### config.mk
export PLATFORM = asap7
export DESIGN_NAME = div_ratio_detect_flat
export DESIGN_NICKNAME = d
export VERILOG_FILES = /design/src/rtl/div_pkg.sv /design/src/rtl/div_ratio_detect_if.sv /design/src/rtl/edge_det.sv /design/src/rtl/div_ratio_detect.sv /design/src/flat_wrapper.sv
export SDC_FILE = /design/constraint.sdc
export NUM_CORES = 1
export LEC_CHECK = 0
export BUFFER_PORTS_ARGS = -buffer_cell BUFx2_ASAP7_75t_R
export CAP_MARGIN = 25
export CORE_ASPECT_RATIO = 1.2
export CORE_MARGIN = 1
export CORE_UTILIZATION = 25
export CORNER = TC
export CTS_BUF_LIST = BUFx8_ASAP7_75t_R
export DETAILED_ROUTE_END_ITERATION = 16
export PLACE_DENSITY = 0.43
export SETUP_SLACK_MARGIN = 30.0
export SLEW_MARGIN = 20
export SYNTH_ARGS = -nofsm -noshare
export SYNTH_HDL_FRONTEND = slang
export SYNTH_SLANG_ARGS = --single-unit
export TNS_END_PERCENT = 100
### constraint.sdc
# times in ps, capacitances in fF
create_clock -name clk -period 336 [get_ports clk]
set_input_delay 33.6 -clock clk [delete_from_list [all_inputs] [get_ports clk]]
set_output_delay 33.6 -clock clk [all_outputs]
set_load 1 [all_outputs]
### src/rtl/div_pkg.sv
// Shared FSM encoding and default sizing for the divided-clock ratio detector.
package div_pkg;

   localparam int CNT_W_DEF  = 8;
   localparam int LOCK_N_DEF = 3;

   typedef enum logic [1:0] {
      IDLE    = 2'd0,
      MEASURE = 2'd1,
      LOCKED  = 2'd2
   } state_e;

endpackage

### src/rtl/div_ratio_detect_if.sv
// Measurement bus: sig_in toward the detector, ratio/status back out; no backpressure.
interface div_ratio_detect_if
   import div_pkg::*;
#(
   parameter int CNT_W = CNT_W_DEF
);

   logic             sig_in;
   logic [CNT_W-1:0] ratio;
   logic             valid;
   logic             locked;
   logic             err;

   modport master (
      output sig_in,
      input  ratio,
      input  valid,
      input  locked,
      input  err
   );

   modport slave (
      input  sig_in,
      output ratio,
      output valid,
      output locked,
      output err
   );

endinterface

### src/rtl/edge_det.sv
// Two-flop sampler of d with a registered rising-edge flag; rise is one cycle wide, 2 clk after d rises.
module edge_det (
   input  logic clk,
   input  logic rst,
   input  logic d,
   output logic rise
);

   logic sig_q,  sig_d;
   logic sig_qq, sig_qq_d;
   logic rise_q, rise_d;

   always_comb begin
      sig_d    = d;
      sig_qq_d = sig_q;
      rise_d   = sig_q & ~sig_qq;
   end

   always_ff @(posedge clk or negedge rst) begin
      if (!rst) begin
         sig_q  <= 1'b0;
         sig_qq <= 1'b0;
         rise_q <= 1'b0;
      end else begin
         sig_q  <= sig_d;
         sig_qq <= sig_qq_d;
         rise_q <= rise_d;
      end
   end

   assign rise = rise_q;

endmodule

### src/rtl/div_ratio_detect.sv
// Measures the period of a clk-synchronous divided clock and flags lock/loss; ratio/valid
// update 3 clk after a sig_in rising transition; no backpressure, results are pulsed once.
module div_ratio_detect
   import div_pkg::*;
#(
   parameter int CNT_W  = CNT_W_DEF,
   parameter int LOCK_N = LOCK_N_DEF
) (
   input  logic                clk,
   input  logic                rst,
   div_ratio_detect_if.slave   bus
);

   localparam int MATCH_W = $clog2(LOCK_N + 1);

   localparam logic [CNT_W-1:0]   CNT_ONE   = {{(CNT_W-1){1'b0}}, 1'b1};
   localparam logic [CNT_W-1:0]   CNT_MAX   = {CNT_W{1'b1}};
   localparam logic [MATCH_W-1:0] MATCH_ONE = {{(MATCH_W-1){1'b0}}, 1'b1};
   localparam logic [MATCH_W-1:0] MATCH_SAT = MATCH_W'(LOCK_N);

   logic                rise;

   state_e              state_q,  state_d;
   logic [CNT_W-1:0]    cnt_q,    cnt_d;
   logic [CNT_W-1:0]    ratio_q,  ratio_d;
   logic                valid_q,  valid_d;
   logic                locked_q, locked_d;
   logic                err_q,    err_d;
   logic [MATCH_W-1:0]  match_q,  match_d;

   logic                period_match;
   logic [MATCH_W-1:0]  match_inc;

   edge_det u_edge_det (
      .clk  (clk),
      .rst  (rst),
      .d    (bus.sig_in),
      .rise (rise)
   );

   always_comb begin
      state_d  = state_q;
      cnt_d    = cnt_q;
      ratio_d  = ratio_q;
      valid_d  = 1'b0;
      locked_d = locked_q;
      err_d    = 1'b0;
      match_d  = match_q;

      period_match = (cnt_q == ratio_q);
      match_inc    = (match_q >= MATCH_SAT) ? MATCH_SAT : (match_q + MATCH_ONE);

      case (state_q)
         IDLE: begin
            // First edge only opens the measurement window; there is no period yet.
            cnt_d = CNT_ONE;
            if (rise) begin
               state_d = MEASURE;
            end
         end

         MEASURE, LOCKED: begin
            if (rise) begin
               ratio_d = cnt_q;
               valid_d = 1'b1;
               cnt_d   = CNT_ONE;
               if (period_match) begin
                  match_d = match_inc;
                  if (match_inc == MATCH_SAT) begin
                     state_d  = LOCKED;
                     locked_d = 1'b1;
                  end
               end else begin
                  match_d = MATCH_ONE;
                  if (state_q == LOCKED) begin
                     err_d    = 1'b1;
                     locked_d = 1'b0;
                     state_d  = MEASURE;
                  end
               end
            end else if (cnt_q == CNT_MAX) begin
               // Lost input: keep the last good ratio but restart from scratch.
               err_d    = 1'b1;
               locked_d = 1'b0;
               match_d  = '0;
               cnt_d    = CNT_ONE;
               state_d  = IDLE;
            end else begin
               cnt_d = cnt_q + CNT_ONE;
            end
         end

         default: begin
            state_d = IDLE;
            cnt_d   = CNT_ONE;
         end
      endcase
   end

   always_ff @(posedge clk or negedge rst) begin
      if (!rst) begin
         state_q  <= IDLE;
         cnt_q    <= CNT_ONE;
         ratio_q  <= '0;
         valid_q  <= 1'b0;
         locked_q <= 1'b0;
         err_q    <= 1'b0;
         match_q  <= '0;
      end else begin
         state_q  <= state_d;
         cnt_q    <= cnt_d;
         ratio_q  <= ratio_d;
         valid_q  <= valid_d;
         locked_q <= locked_d;
         err_q    <= err_d;
         match_q  <= match_d;
      end
   end

   assign bus.ratio  = ratio_q;
   assign bus.valid  = valid_q;
   assign bus.locked = locked_q;
   assign bus.err    = err_q;

endmodule

### src/flat_wrapper.sv
// flat-port wrapper written by rule: the top's interface ports become plain ports
module div_ratio_detect_flat import div_pkg::*;
#(
   parameter int CNT_W  = CNT_W_DEF,
   parameter int LOCK_N = LOCK_N_DEF
)
  (clk, rst, bus_sig_in, bus_ratio, bus_valid, bus_locked, bus_err);
  div_ratio_detect_if #(.CNT_W(CNT_W)) bus_i ();
  input  logic clk;
  input  logic rst;
  input wire logic [$bits(bus_i.sig_in)-1:0] bus_sig_in;
  output wire logic [$bits(bus_i.ratio)-1:0] bus_ratio;
  output wire logic [$bits(bus_i.valid)-1:0] bus_valid;
  output wire logic [$bits(bus_i.locked)-1:0] bus_locked;
  output wire logic [$bits(bus_i.err)-1:0] bus_err;
  assign bus_i.sig_in = bus_sig_in;
  assign bus_ratio = bus_i.ratio;
  assign bus_valid = bus_i.valid;
  assign bus_locked = bus_i.locked;
  assign bus_err = bus_i.err;
  div_ratio_detect #(.CNT_W(CNT_W), .LOCK_N(LOCK_N)) u_core (.clk(clk), .rst(rst), .bus(bus_i));
endmodule
# Yosys cells after proc, flatten, opt, wreduce, memory -nomap -nowiden
# Cells that the tools add are included.
dict set report word_totals {
  regBits 26
  ramBits 0
  elab_cells 58
  latch_bits 0
  inputBits 3
  rom_bits 0
  mem_count 0
  out_inout_bits 11
}
dict set report classes {
  n_reduce_logical 7
  n_addsub 2
  n_shift 0
  bitwise_logic 2
  n_mux 25
  div 0
  n_eq_ne 11
  n_mul 0
  magnitude_cmp 1
}
# op n
set ops {}
lappend ops {{8-bit 2-to-1 mux} 3}
lappend ops {{2-bit 2-to-1 mux} 9}
lappend ops {{1-bit 2-to-1 mux} 12}
lappend ops {{8-bit by 1-bit adder with 8-bit output, second input constant} 1}
lappend ops {{8-bit equality test} 1}
lappend ops {{8-bit equality test, second input constant} 1}
lappend ops {{4-bit AND reduction} 2}
lappend ops {{2-bit equality test, second input constant} 2}
lappend ops {{4-bit by 2-bit != test with 1-bit output, second input constant} 1}
lappend ops {{4-bit != test, second input constant} 1}
lappend ops {{2-bit one-hot mux with 2 select lines} 1}
lappend ops {{2-bit AND reduction} 2}
lappend ops {{3-bit by 1-bit != test with 1-bit output, second input constant} 1}
lappend ops {{3-bit by 2-bit != test with 1-bit output, second input constant} 1}
lappend ops {{3-bit != test, second input constant} 1}
lappend ops {{2-bit by 1-bit adder with 2-bit output, second input constant} 1}
lappend ops {{2-bit by 1-bit equality test with 1-bit output, second input constant} 1}
lappend ops {{2-bit greater-or-equal comparator, second input constant} 1}
lappend ops {{2-bit logical NOT} 1}
lappend ops {{2-bit != test, second input constant} 1}
lappend ops {{2-bit nonzero test} 1}
lappend ops {{2-bit OR reduction} 1}
lappend ops {{1-bit AND} 1}
lappend ops {{1-bit inverter} 1}

# Logic depth before layout (Yosys ltp)
# Gate-level depths: netlist of run 1.
dict set report depth {
  ltp_word 7
  mapped_depth 7
}

# By module
# Synthesis of run 1 repeated with hierarchy kept, for this count alone.
dict set report unflattened {
  hier_cells 123
  hier_area_um2 19.260
}
# mod instances area_per_inst_um2 cells_each
set by_module_without_submodules {}
lappend by_module_without_submodules {div_ratio_detect 1 17.802 116}
lappend by_module_without_submodules {edge_det 1 1.458 7}

# Worst setup path before layout of run 1
# OpenSTA, ideal clock, no wires.
dict set report synth_timing {
  path_type {register -> register}
  from {register u_core.cnt_q[5]}
  to {register u_core.state_q[0]}
  t_required_ps 327.5
  arrival_time_ps 280.2
  path_slack_ps 47.3
  path_stages_with_launch 7
  synth_period_minus_slack_ps 288.7
  n_path_buf 1
  cell_sequence {DFFASRHQNx1 > XOR2x2 > OR4x1 > OR5x1 > BUFx3 > OR4x1 > OA211x2}
}
dict set report synth_between {
  elab_chain_len 4
  elab_cells_between_ends 9
  cone_classes {eq/ne: 5; mux: 3; reduce/logical: 1}
}
# element line
set synth_lines {}
lappend synth_lines {{start: declaration} div_ratio_detect.sv:24} ;# logic [CNT_W-1:0] cnt_q, cnt_d;
lappend synth_lines {{start signal: assignment} div_ratio_detect.sv:111} ;# cnt_q <= cnt_d;
lappend synth_lines {{8-bit equality test} div_ratio_detect.sv:50} ;# period_match = (cnt_q == ratio_q);
lappend synth_lines {{2-bit 2-to-1 mux} div_ratio_detect.sv:67} ;# if (period_match) begin
lappend synth_lines {{2-bit 2-to-1 mux} div_ratio_detect.sv:63} ;# if (rise) begin
lappend synth_lines {{2-bit one-hot mux with 2 select lines} div_ratio_detect.sv:53} ;# case (state_q)
lappend synth_lines {{end signal: assignment} div_ratio_detect.sv:110} ;# state_q <= state_d;
lappend synth_lines {{end: declaration} div_ratio_detect.sv:23} ;# state_e state_q, state_d;
# Parallel ways exist; a longest one is shown, timed or not.
# A chain may end at the register's enable or synchronous reset.

# Final worst setup path of run 1
dict set report layout_timing {
  from {register u_core.cnt_q[4]}
  to {register u_core.state_q[0]}
}
# Same word-level chain as after synthesis.

==> results of run 1 <==
==> area by class of cell <==
cell class	instances	area [µm²]
fill	353	48.9
tie	26	1.14
clock buffer	3	0.525
multi-input combinational	73	7.70
timing repair buffer	19	1.46
tap	68	1.98
inverter	18	0.787
sequential	26	9.86
==> metrics by stage <==
| stage | std cells | total power [mW] | setup WS [ps] | area, µm² | hold slack, ps |
|---|---|---|---|---|---|
| 4_1_cts | 232 | 0.375 | 35.1 | 23.3 | 3.78 |
| 2_1_floorplan | 148 | 0.282 | 47.3 | 19.9 | 6.93 |
| 6_report | 233 | 0.372 | 40.4 | 23.4 | 3.54 |
| 3_3_place_gp | 228 | 0.315 | 42.1 | 22.7 | 39.1 |
| 3_5_place_dp | 228 | 0.315 | 37.9 | 22.7 | 39.1 |
| 5_1_grt | 233 | 0.389 | 32.1 | 23.4 | 3.62 |
==> cells by family after synthesis <==
logic type	after synthesis	synth area share, %
and+or+nand+nor	41	20.0
other	1	0.232
DFF	26	52.4
buffers and inverters	23	6.58
xor gates and xnor gates	10	8.60
AOI/OAI and AO/OA	22	12.2
==> path summary, 6_finish.rpt <==
check	to	slack, ps	cells past startpoint	start
worst max-delay path	u_core.state_q[0]	40	5	u_core.cnt_q[4]
worst min register to register	u_core.u_edge_det.sig_qq	49	1	u_core.u_edge_det.sig_q
worst min-delay path	u_core.bus.ratio[3]	4	1	rst
max in group asynchronous	u_core.cnt_q[0]	275	1	rst
worst max register to register	u_core.state_q[0]	40	5	u_core.cnt_q[4]
min in group clk	u_core.u_edge_det.sig_q	4	2	bus_sig_in
==> flip-flops by register name, indices dropped and copies added, names as in the netlist <==
register,count
u_core.cnt_q,8
u_core.state_q,2
u_core.u_edge_det.sig_q,1
u_core.bus.locked,1
u_core.bus.ratio,8
u_core.bus.err,1
u_core.bus.valid,1
u_core.match_q,2
u_core.u_edge_det.sig_qq,1
u_core.u_edge_det.rise,1
==> cells in the mapped netlist, drive strengths merged <==
| master | instances | area (µm²) |
|---|---|---|
| NOR3 | 1 | 0.160 |
| AO22 | 1 | 0.131 |
| AND3 | 8 | 0.700 |
| XOR2 | 9 | 1.46 |
| BUF | 5 | 0.452 |
| AND2 | 2 | 0.175 |
| OR2 | 5 | 0.437 |
| TIEHI | 1 | 0.0437 |
| AO21 | 5 | 0.437 |
| AOI22 | 1 | 0.146 |
| OAI21 | 2 | 0.233 |
| NOR2 | 4 | 0.350 |
| OA211 | 1 | 0.117 |
| OR5 | 2 | 0.233 |
| OR3 | 3 | 0.262 |
| XNOR2 | 1 | 0.160 |
| INV | 18 | 0.787 |
| NAND2 | 13 | 1.14 |
| DFFASRHQN | 26 | 9.86 |
| OR4 | 3 | 0.306 |
| OA21 | 11 | 1.12 |
| AOI21 | 1 | 0.117 |
==> routing by layer <==
layer,global-route usage [%],part of all wire [%],vias up
M1,-,-,450
M2,8.37,42,669
M3,6.99,48,47
M4,1.25,7.0,10
M5,1.23,2.5,0
M6,0,0,0
M7,0,0,-
==> report_power, final <==
group	switching (mW)	internal [mW]
clock network	0.0288	0.0307
logic	0.0710	0.0939
registers	0.0294	0.118
==> timing repair <==
action	in CTS	in global routing
setup endpoints to repair	0	1
setup buffers	0	1
hold buffers	1	0
gates resized for setup	0	1
hold endpoints to repair	1	0
==> impl_metrics.env, run 1 <==
export IMPL_chipWidth_um=9.92
export IMPL_antenna_cells=0
export IMPL_start_util_pct=26.0
export IMPL_area_growth_pct=24.6
export IMPL_root_buffer="BUFx8"
export IMPL_final_cell_mix="DFFASRHQNx1, TIEHIx1, INVx1"
export IMPL_place_congestion=0.491
export IMPL_critPathTopFamily="simple AND/OR/NAND/NOR gates"
export IMPL_syn_cell_area_um2=18.8
export IMPL_grt_pass1_wl_um=540
export IMPL_hold_path_class="in2async"
export IMPL_route_m4_wl_um=22
export IMPL_rsz0062_at_grt="false"
export IMPL_yosys_warnings=1
export IMPL_cp_slowest_cell="DFFASRHQNx1"
export IMPL_period_needed_ps=296
export IMPL_min_period_over_period_pct=88.0
export IMPL_max_freq_mhz=3380
export IMPL_drt_iter0_drc=34
export IMPL_rows=34
export IMPL_endpoint_kind="flip-flop"
export IMPL_drc=0
export IMPL_antenna_left=0
export IMPL_power_leakage_nw=14.4
export IMPL_drt_m2_wl_um=132
export IMPL_cp_slowest_stage_delay_ps=75
export IMPL_path_cells="XOR2x2 > OR4x1 > OR5x2 > OR4x1 > OA211x2"
export IMPL_hold_viol=0
export IMPL_num_vias=1176
export IMPL_pin_count=14
export IMPL_wire_per_inst_um=1.36
export IMPL_viasPerCell=5.05
export IMPL_first_pass_iters=2
export IMPL_start_kind="flip-flop"
export IMPL_synth_seq_area_share_pct=52.4
export IMPL_wl_um=316
export IMPL_drive_above_1_share_pct=30.9
export IMPL_clockBufferDepth=2
export IMPL_clkLatencyLatePin_ps=46
export IMPL_slew_headroom_pct=51.8
export IMPL_die_area_um2=114
export IMPL_tightestPinTransition_ps=154
export IMPL_cp_arrival_ps=337
export IMPL_dp_hpwl_um=229
export IMPL_cts_tree="done"
export IMPL_critPathBufInv=0
export IMPL_powerDensity_nw_per_um2=15900
export IMPL_final_util_pct=32.4
export IMPL_cts_sinks=26
export IMPL_crit_fanout=7
export IMPL_yosysUniqueCellTypes=25
export IMPL_path_class="reg2reg"
export IMPL_nets=170
export IMPL_fin_setup_tns_ps=0
export IMPL_syn_instance_count=123
export IMPL_numPortBuffers=13
export IMPL_grt_use_total_pct=3.63
export IMPL_crit_required_ps=377
export IMPL_gr_total_overflow=0
export IMPL_fin_skew_ps=1.90
export IMPL_grt_max_degree=27
export IMPL_crit_top_cell="OR4x1"
export IMPL_status="finished clean"
export IMPL_setup_violations=0
export IMPL_max_cap_violations=0
export IMPL_ir_worst_vdd_v=0.00269
export IMPL_core_area_um2=72.4
export IMPL_synth_seq_cells=26
export IMPL_grt_pass1_vias=1128
export IMPL_numCtsBuffers=3
export IMPL_drv_slew=0
export IMPL_h_tree_depth=1
export IMPL_die_h_um=11.5
export IMPL_clkTransAtPathRegs_ps=18
export IMPL_postSynthAreaPerCell_um2=0.153
export IMPL_wl_m3_um=152
Power figures use the tool's default switching activity.
==> run 2: changes to the inputs <==
- PLACE_DENSITY: 0.43 -> not set
==> impl_metrics.env, run 2 (synthesis gave the netlist of run 1 again) <==
export IMPL_endpoint_kind="flip-flop"
export IMPL_numPortBuffers=13
export IMPL_grt_pass1_wl_um=531
export IMPL_seq_power_share_pct=38.2
export IMPL_design_area_um2=23.4
export IMPL_hold_viol=0
export IMPL_final_util_pct=32.4
export IMPL_fin_skew_ps=2.43
export IMPL_combPwrFrac_pct=43.7
export IMPL_status="finished clean"
export IMPL_rsz0062_at_grt="false"
export IMPL_place_area_um2=22.7
export IMPL_powerDensity_nw_per_um2=16300
export IMPL_worst_slack_ps=39.7
export IMPL_drv_slew=0
export IMPL_cts_sinks=26
export IMPL_antenna_left=0
export IMPL_clockBufferDepth=2
export IMPL_crit_required_ps=377
export IMPL_setup_violations=0
export IMPL_viasPerCell=5.04
export IMPL_setup_worst_path_start="u_core.cnt_q[3]"
export IMPL_drt_iter0_drc=4
export IMPL_post_cts_setup_buffers=0
export IMPL_root_buffer="BUFx8"
export IMPL_clockPowerShare_pct=18.0
export IMPL_core_area_um2=72.4
export IMPL_place_ws_ps=39.4
export IMPL_dp_hpwl_um=222
export IMPL_chipWidth_um=9.92
export IMPL_nets=168
export IMPL_cp_arrival_ps=337
export IMPL_grt_use_total_pct=3.57
export IMPL_place_inst=227
export IMPL_place_congestion=0.530
export IMPL_start_util_pct=26.0
export IMPL_area_growth_pct=24.6
export IMPL_grt_max_degree=27
export IMPL_fin_setup_tns_ps=0
export IMPL_tightestPinTransition_ps=159
export IMPL_p_int_uw=252
export IMPL_path_class="reg2reg"
export IMPL_die_area_um2=114
export IMPL_fin_hold_ws_ps=3.25
export IMPL_slew_headroom_pct=50.2
export IMPL_gr_total_overflow=0
export IMPL_ir_worst_vdd_v=0.00281
export IMPL_p_sw_uw=131
export IMPL_first_pass_iters=3
export IMPL_max_freq_mhz=3380
export IMPL_crit_fanout=7
export IMPL_min_period_over_period_pct=88.2
export IMPL_pin_count=14
export IMPL_clkTransAtPathRegs_ps=19
export IMPL_wire_per_inst_um=1.31
export IMPL_power_leakage_nw=14.2
export IMPL_wl_um=305
export IMPL_hold_path_class="in2async"
export IMPL_period_needed_ps=296
export IMPL_clkLatencyLatePin_ps=47
export IMPL_num_vias=1169
export IMPL_swShare_pct=34.1
export IMPL_h_tree_depth=1
export IMPL_cts_tree="done"
export IMPL_start_kind="flip-flop"
export IMPL_antenna_cells=0
export IMPL_die_h_um=11.5
export IMPL_worstReg2RegStart="u_core.cnt_q[3]"
export IMPL_max_cap_violations=0
export IMPL_drive_above_1_share_pct=30.5
export IMPL_drc=0
export IMPL_rows=34
export IMPL_final_cell_mix="DFFASRHQNx1, TIEHIx1, INVx1"
export IMPL_p_total_uw=383
export IMPL_grt_pass1_vias=1138
export IMPL_instances_no_fill=232
export IMPL_numCtsBuffers=3
-- run 2: cell types whose count changed in the layout (fill, tap and decap cells not counted) --
| cell | before | now |
|---|---|---|
| BUFx3 | 5 | 3 |
| BUFx8 | 3 | 4 |
-- run 2: cell type report --
cell class,instances,area [µm²]
fillers,334,48.9
flip-flops and latches,26,9.86
multi-input cells,73,7.70
well taps,68,1.98
repair buffers,17,1.28
tie cells,26,1.14
inverters,18,0.787
clock buffers,4,0.700
-- run 2: path summary, 6_finish.rpt --
check                                           end  slack (ps)  depth (start not counted)
min reg2reg                u_core.u_edge_det.sig_qq          49                          1
max in group asynchronous           u_core.cnt_q[0]         274                          1
min                             u_core.bus.ratio[1]           3                          1
max                               u_core.state_q[0]          40                          5
max reg2reg                       u_core.state_q[0]          40                          5
min in group clk            u_core.u_edge_det.sig_q           4                          2
-- run 2: critical path, cell delays in order, from the launching register on --
cell	delay (ps)
DFFASRHQNx1	79
XOR2x2	36
OR4x1	35
OR5x2	63
OR4x1	41
OA211x2	35
-- run 2: power by group through the flow --
| stage | Sequential (mW) | Combinational (mW) | Clock, mW |
|---|---|---|---|
| 2_1_floorplan | 0.142 | 0.140 | 0 |
| 3_3_place_gp | 0.148 | 0.167 | 0 |
| 3_5_place_dp | 0.149 | 0.168 | 0 |
| 4_1_cts | 0.147 | 0.169 | 0.0701 |
| 5_1_grt | 0.149 | 0.177 | 0.0726 |
| 6_report | 0.146 | 0.167 | 0.0690 |
-- run 2: per-layer routing --
| metal | track usage [%] | vias to the layer above | wire (µm) |
|---|---|---|---|
| M4 | 1.25 | 9 | 20 |
| M5 | 1.20 | 0 | 8 |
| M7 | 0 | - | 0 |
| M6 | 0 | 0 | 0 |
| M2 | 7.63 | 665 | 119 |
| M3 | 7.34 | 48 | 157 |
| M1 | - | 447 | - |
-- run 2: repair_timing --
action / in CTS / in global routing
endpoints found under the setup margin: 0 / 1
endpoints found under the hold margin: 1 / 0
hold buffers: 1 / 0
resized for setup: 0 / 1
==> run 3: changes to the inputs <==
- CORE_MARGIN: 1 -> 1.2
- GPL_TIMING_DRIVEN: not set -> 0
- PLACE_DENSITY: not set -> 0.48
==> impl_metrics.env, run 3 (synthesis gave the netlist of run 1 again) <==
export IMPL_place_inst=229
export IMPL_drv_slew=0
export IMPL_drive_above_1_share_pct=32.0
export IMPL_regArea_um2=9.86
export IMPL_h_tree_depth=1
export IMPL_place_ws_ps=33.2
export IMPL_num_vias=1184
export IMPL_grt_use_total_pct=3.46
export IMPL_viasPerCell=5.00
export IMPL_worst_slack_ps=39.6
export IMPL_crit_required_ps=377
export IMPL_start_kind="flip-flop"
export IMPL_clkLatencyLatePin_ps=46
export IMPL_route_m4_wl_um=17
export IMPL_cp_arrival_ps=338
export IMPL_clockBufferDepth=2
export IMPL_rows=34
export IMPL_fin_hold_ws_ps=4.20
export IMPL_fill_cells=367
export IMPL_cp_slowest_stage_delay_ps=78
export IMPL_chipWidth_um=10.3
export IMPL_ir_worst_vdd_v=0.00258
export IMPL_instances_no_fill=237
export IMPL_worstReg2RegStart="u_core.cnt_q[3]"
export IMPL_drt_iter0_drc=35
export IMPL_hold_viol=0
export IMPL_crit_top_cell="OR4x1"
export IMPL_wire_per_inst_um=1.43
export IMPL_max_cap_violations=0
export IMPL_final_cell_mix="DFFASRHQNx1, TIEHIx1, INVx1"
export IMPL_slew_headroom_pct=64.2
export IMPL_wl_um=338
export IMPL_die_area_um2=123
export IMPL_design_area_um2=23.9
export IMPL_grt_pass1_wl_um=548
export IMPL_place_area_um2=22.8
export IMPL_rsz0062_at_grt="false"
export IMPL_setup_violations=0
export IMPL_period_needed_ps=296
export IMPL_reg2reg_depth=6
export IMPL_pin_count=14
export IMPL_tightestPinTransition_ps=115
export IMPL_cp_slowest_cell="DFFASRHQNx1"
export IMPL_fin_skew_ps=2.12
export IMPL_max_freq_mhz=3370
export IMPL_status="finished clean"
export IMPL_grt_pass1_vias=1198
export IMPL_power_leakage_nw=15.2
export IMPL_die_h_um=11.9
export IMPL_place_congestion=0.514
export IMPL_first_pass_iters=2
export IMPL_powerDensity_nw_per_um2=15700
export IMPL_numPortBuffers=13
export IMPL_multi_input_area_um2=7.68
export IMPL_grt_max_degree=27
export IMPL_hold_path_class="in2async"
export IMPL_wl_m3_um=184
export IMPL_root_buffer="BUFx8"
export IMPL_path_class="reg2reg"
export IMPL_fin_setup_tns_ps=0
export IMPL_antenna_cells=0
export IMPL_dp_hpwl_um=241
export IMPL_cts_tree="done"
export IMPL_numCtsBuffers=3
export IMPL_endpoint_kind="flip-flop"
export IMPL_gr_total_overflow=0
export IMPL_r2r_slack_ps=40
export IMPL_clkTransAtPathRegs_ps=17
export IMPL_crit_fanout=7
export IMPL_area_growth_pct=26.7
export IMPL_drc=0
export IMPL_nets=174
export IMPL_min_period_over_period_pct=88.2
export IMPL_p_total_uw=375
export IMPL_core_area_um2=71.9
export IMPL_antenna_left=0
export IMPL_r2r_end="u_core.state_q[0]"
export IMPL_cts_sinks=26
export IMPL_top_layer="M5"
export IMPL_start_util_pct=26.2
export IMPL_path_cells="XOR2x2 > OR4x1 > OR5x1 > BUFx6f > OR4x1 > OA211x2"
export IMPL_final_util_pct=33.2
export IMPL_drt_m2_wl_um=130
==> run 3: what timing repair did <==
action | 4_1_cts | 5_1_grt
hold buffers | 1 | 0
endpoints found under the setup margin | 1 | 1
gates cloned | 0 | 0
pin swaps | 0 | 0
setup buffers | 1 | 3
endpoints found under the hold margin | 1 | 0
resized for setup | 0 | 1
==> run 3: worst max-delay path: cells and delay by family, from the launching register on <==
| family | cells | cell delay (ps) |
|---|---|---|
| AOI/OAI and AO/OA | 1 | 36 |
| xor gates and xnor gates | 1 | 35 |
| buffers and inverters | 1 | 24 |
| DFF | 1 | 78 |
| and+or+nand+nor | 3 | 117 |
==> run 3: cell type report <==
type | count | share of cell area, %
sequential | 26 | 41.3
tie | 26 | 4.77
tap | 68 | 8.31
buffer | 5 | 2.14
inverter | 18 | 3.30
multi-input combinational | 73 | 32.2
timing repair buffer | 18 | 5.75
clock buffer | 3 | 2.20
==> run 3: power breakdown <==
part           switching [mW]  internal (mW)  total (mW)
clock                  0.0275         0.0306      0.0582
combinational          0.0775         0.0960       0.174
sequential             0.0244          0.118       0.143
total                   0.129          0.245       0.375
==> run 3: how the worst max path moves through the flow <==
stage / slack, ps / end / cells past startpoint / startpoint
finish: 40 / u_core.state_q[0] / 6 / u_core.cnt_q[3]
global route: 31 / u_core.state_q[0] / 6 / u_core.cnt_q[3]
CTS: 36 / u_core.state_q[0] / 6 / u_core.cnt_q[3]
detailed placement: 33 / u_core.state_q[0] / 6 / u_core.cnt_q[5]
global placement: 31 / u_core.state_q[0] / 6 / u_core.cnt_q[5]
floorplan: 47 / u_core.state_q[0] / 6 / u_core.cnt_q[5]
==> run 3: metal layers <==
layer	track usage [%]	vias up
M7	0	-
M6	0	0
M5	0.484	0
M4	0.998	12
M3	8.20	56
M2	6.82	658
M1	-	458
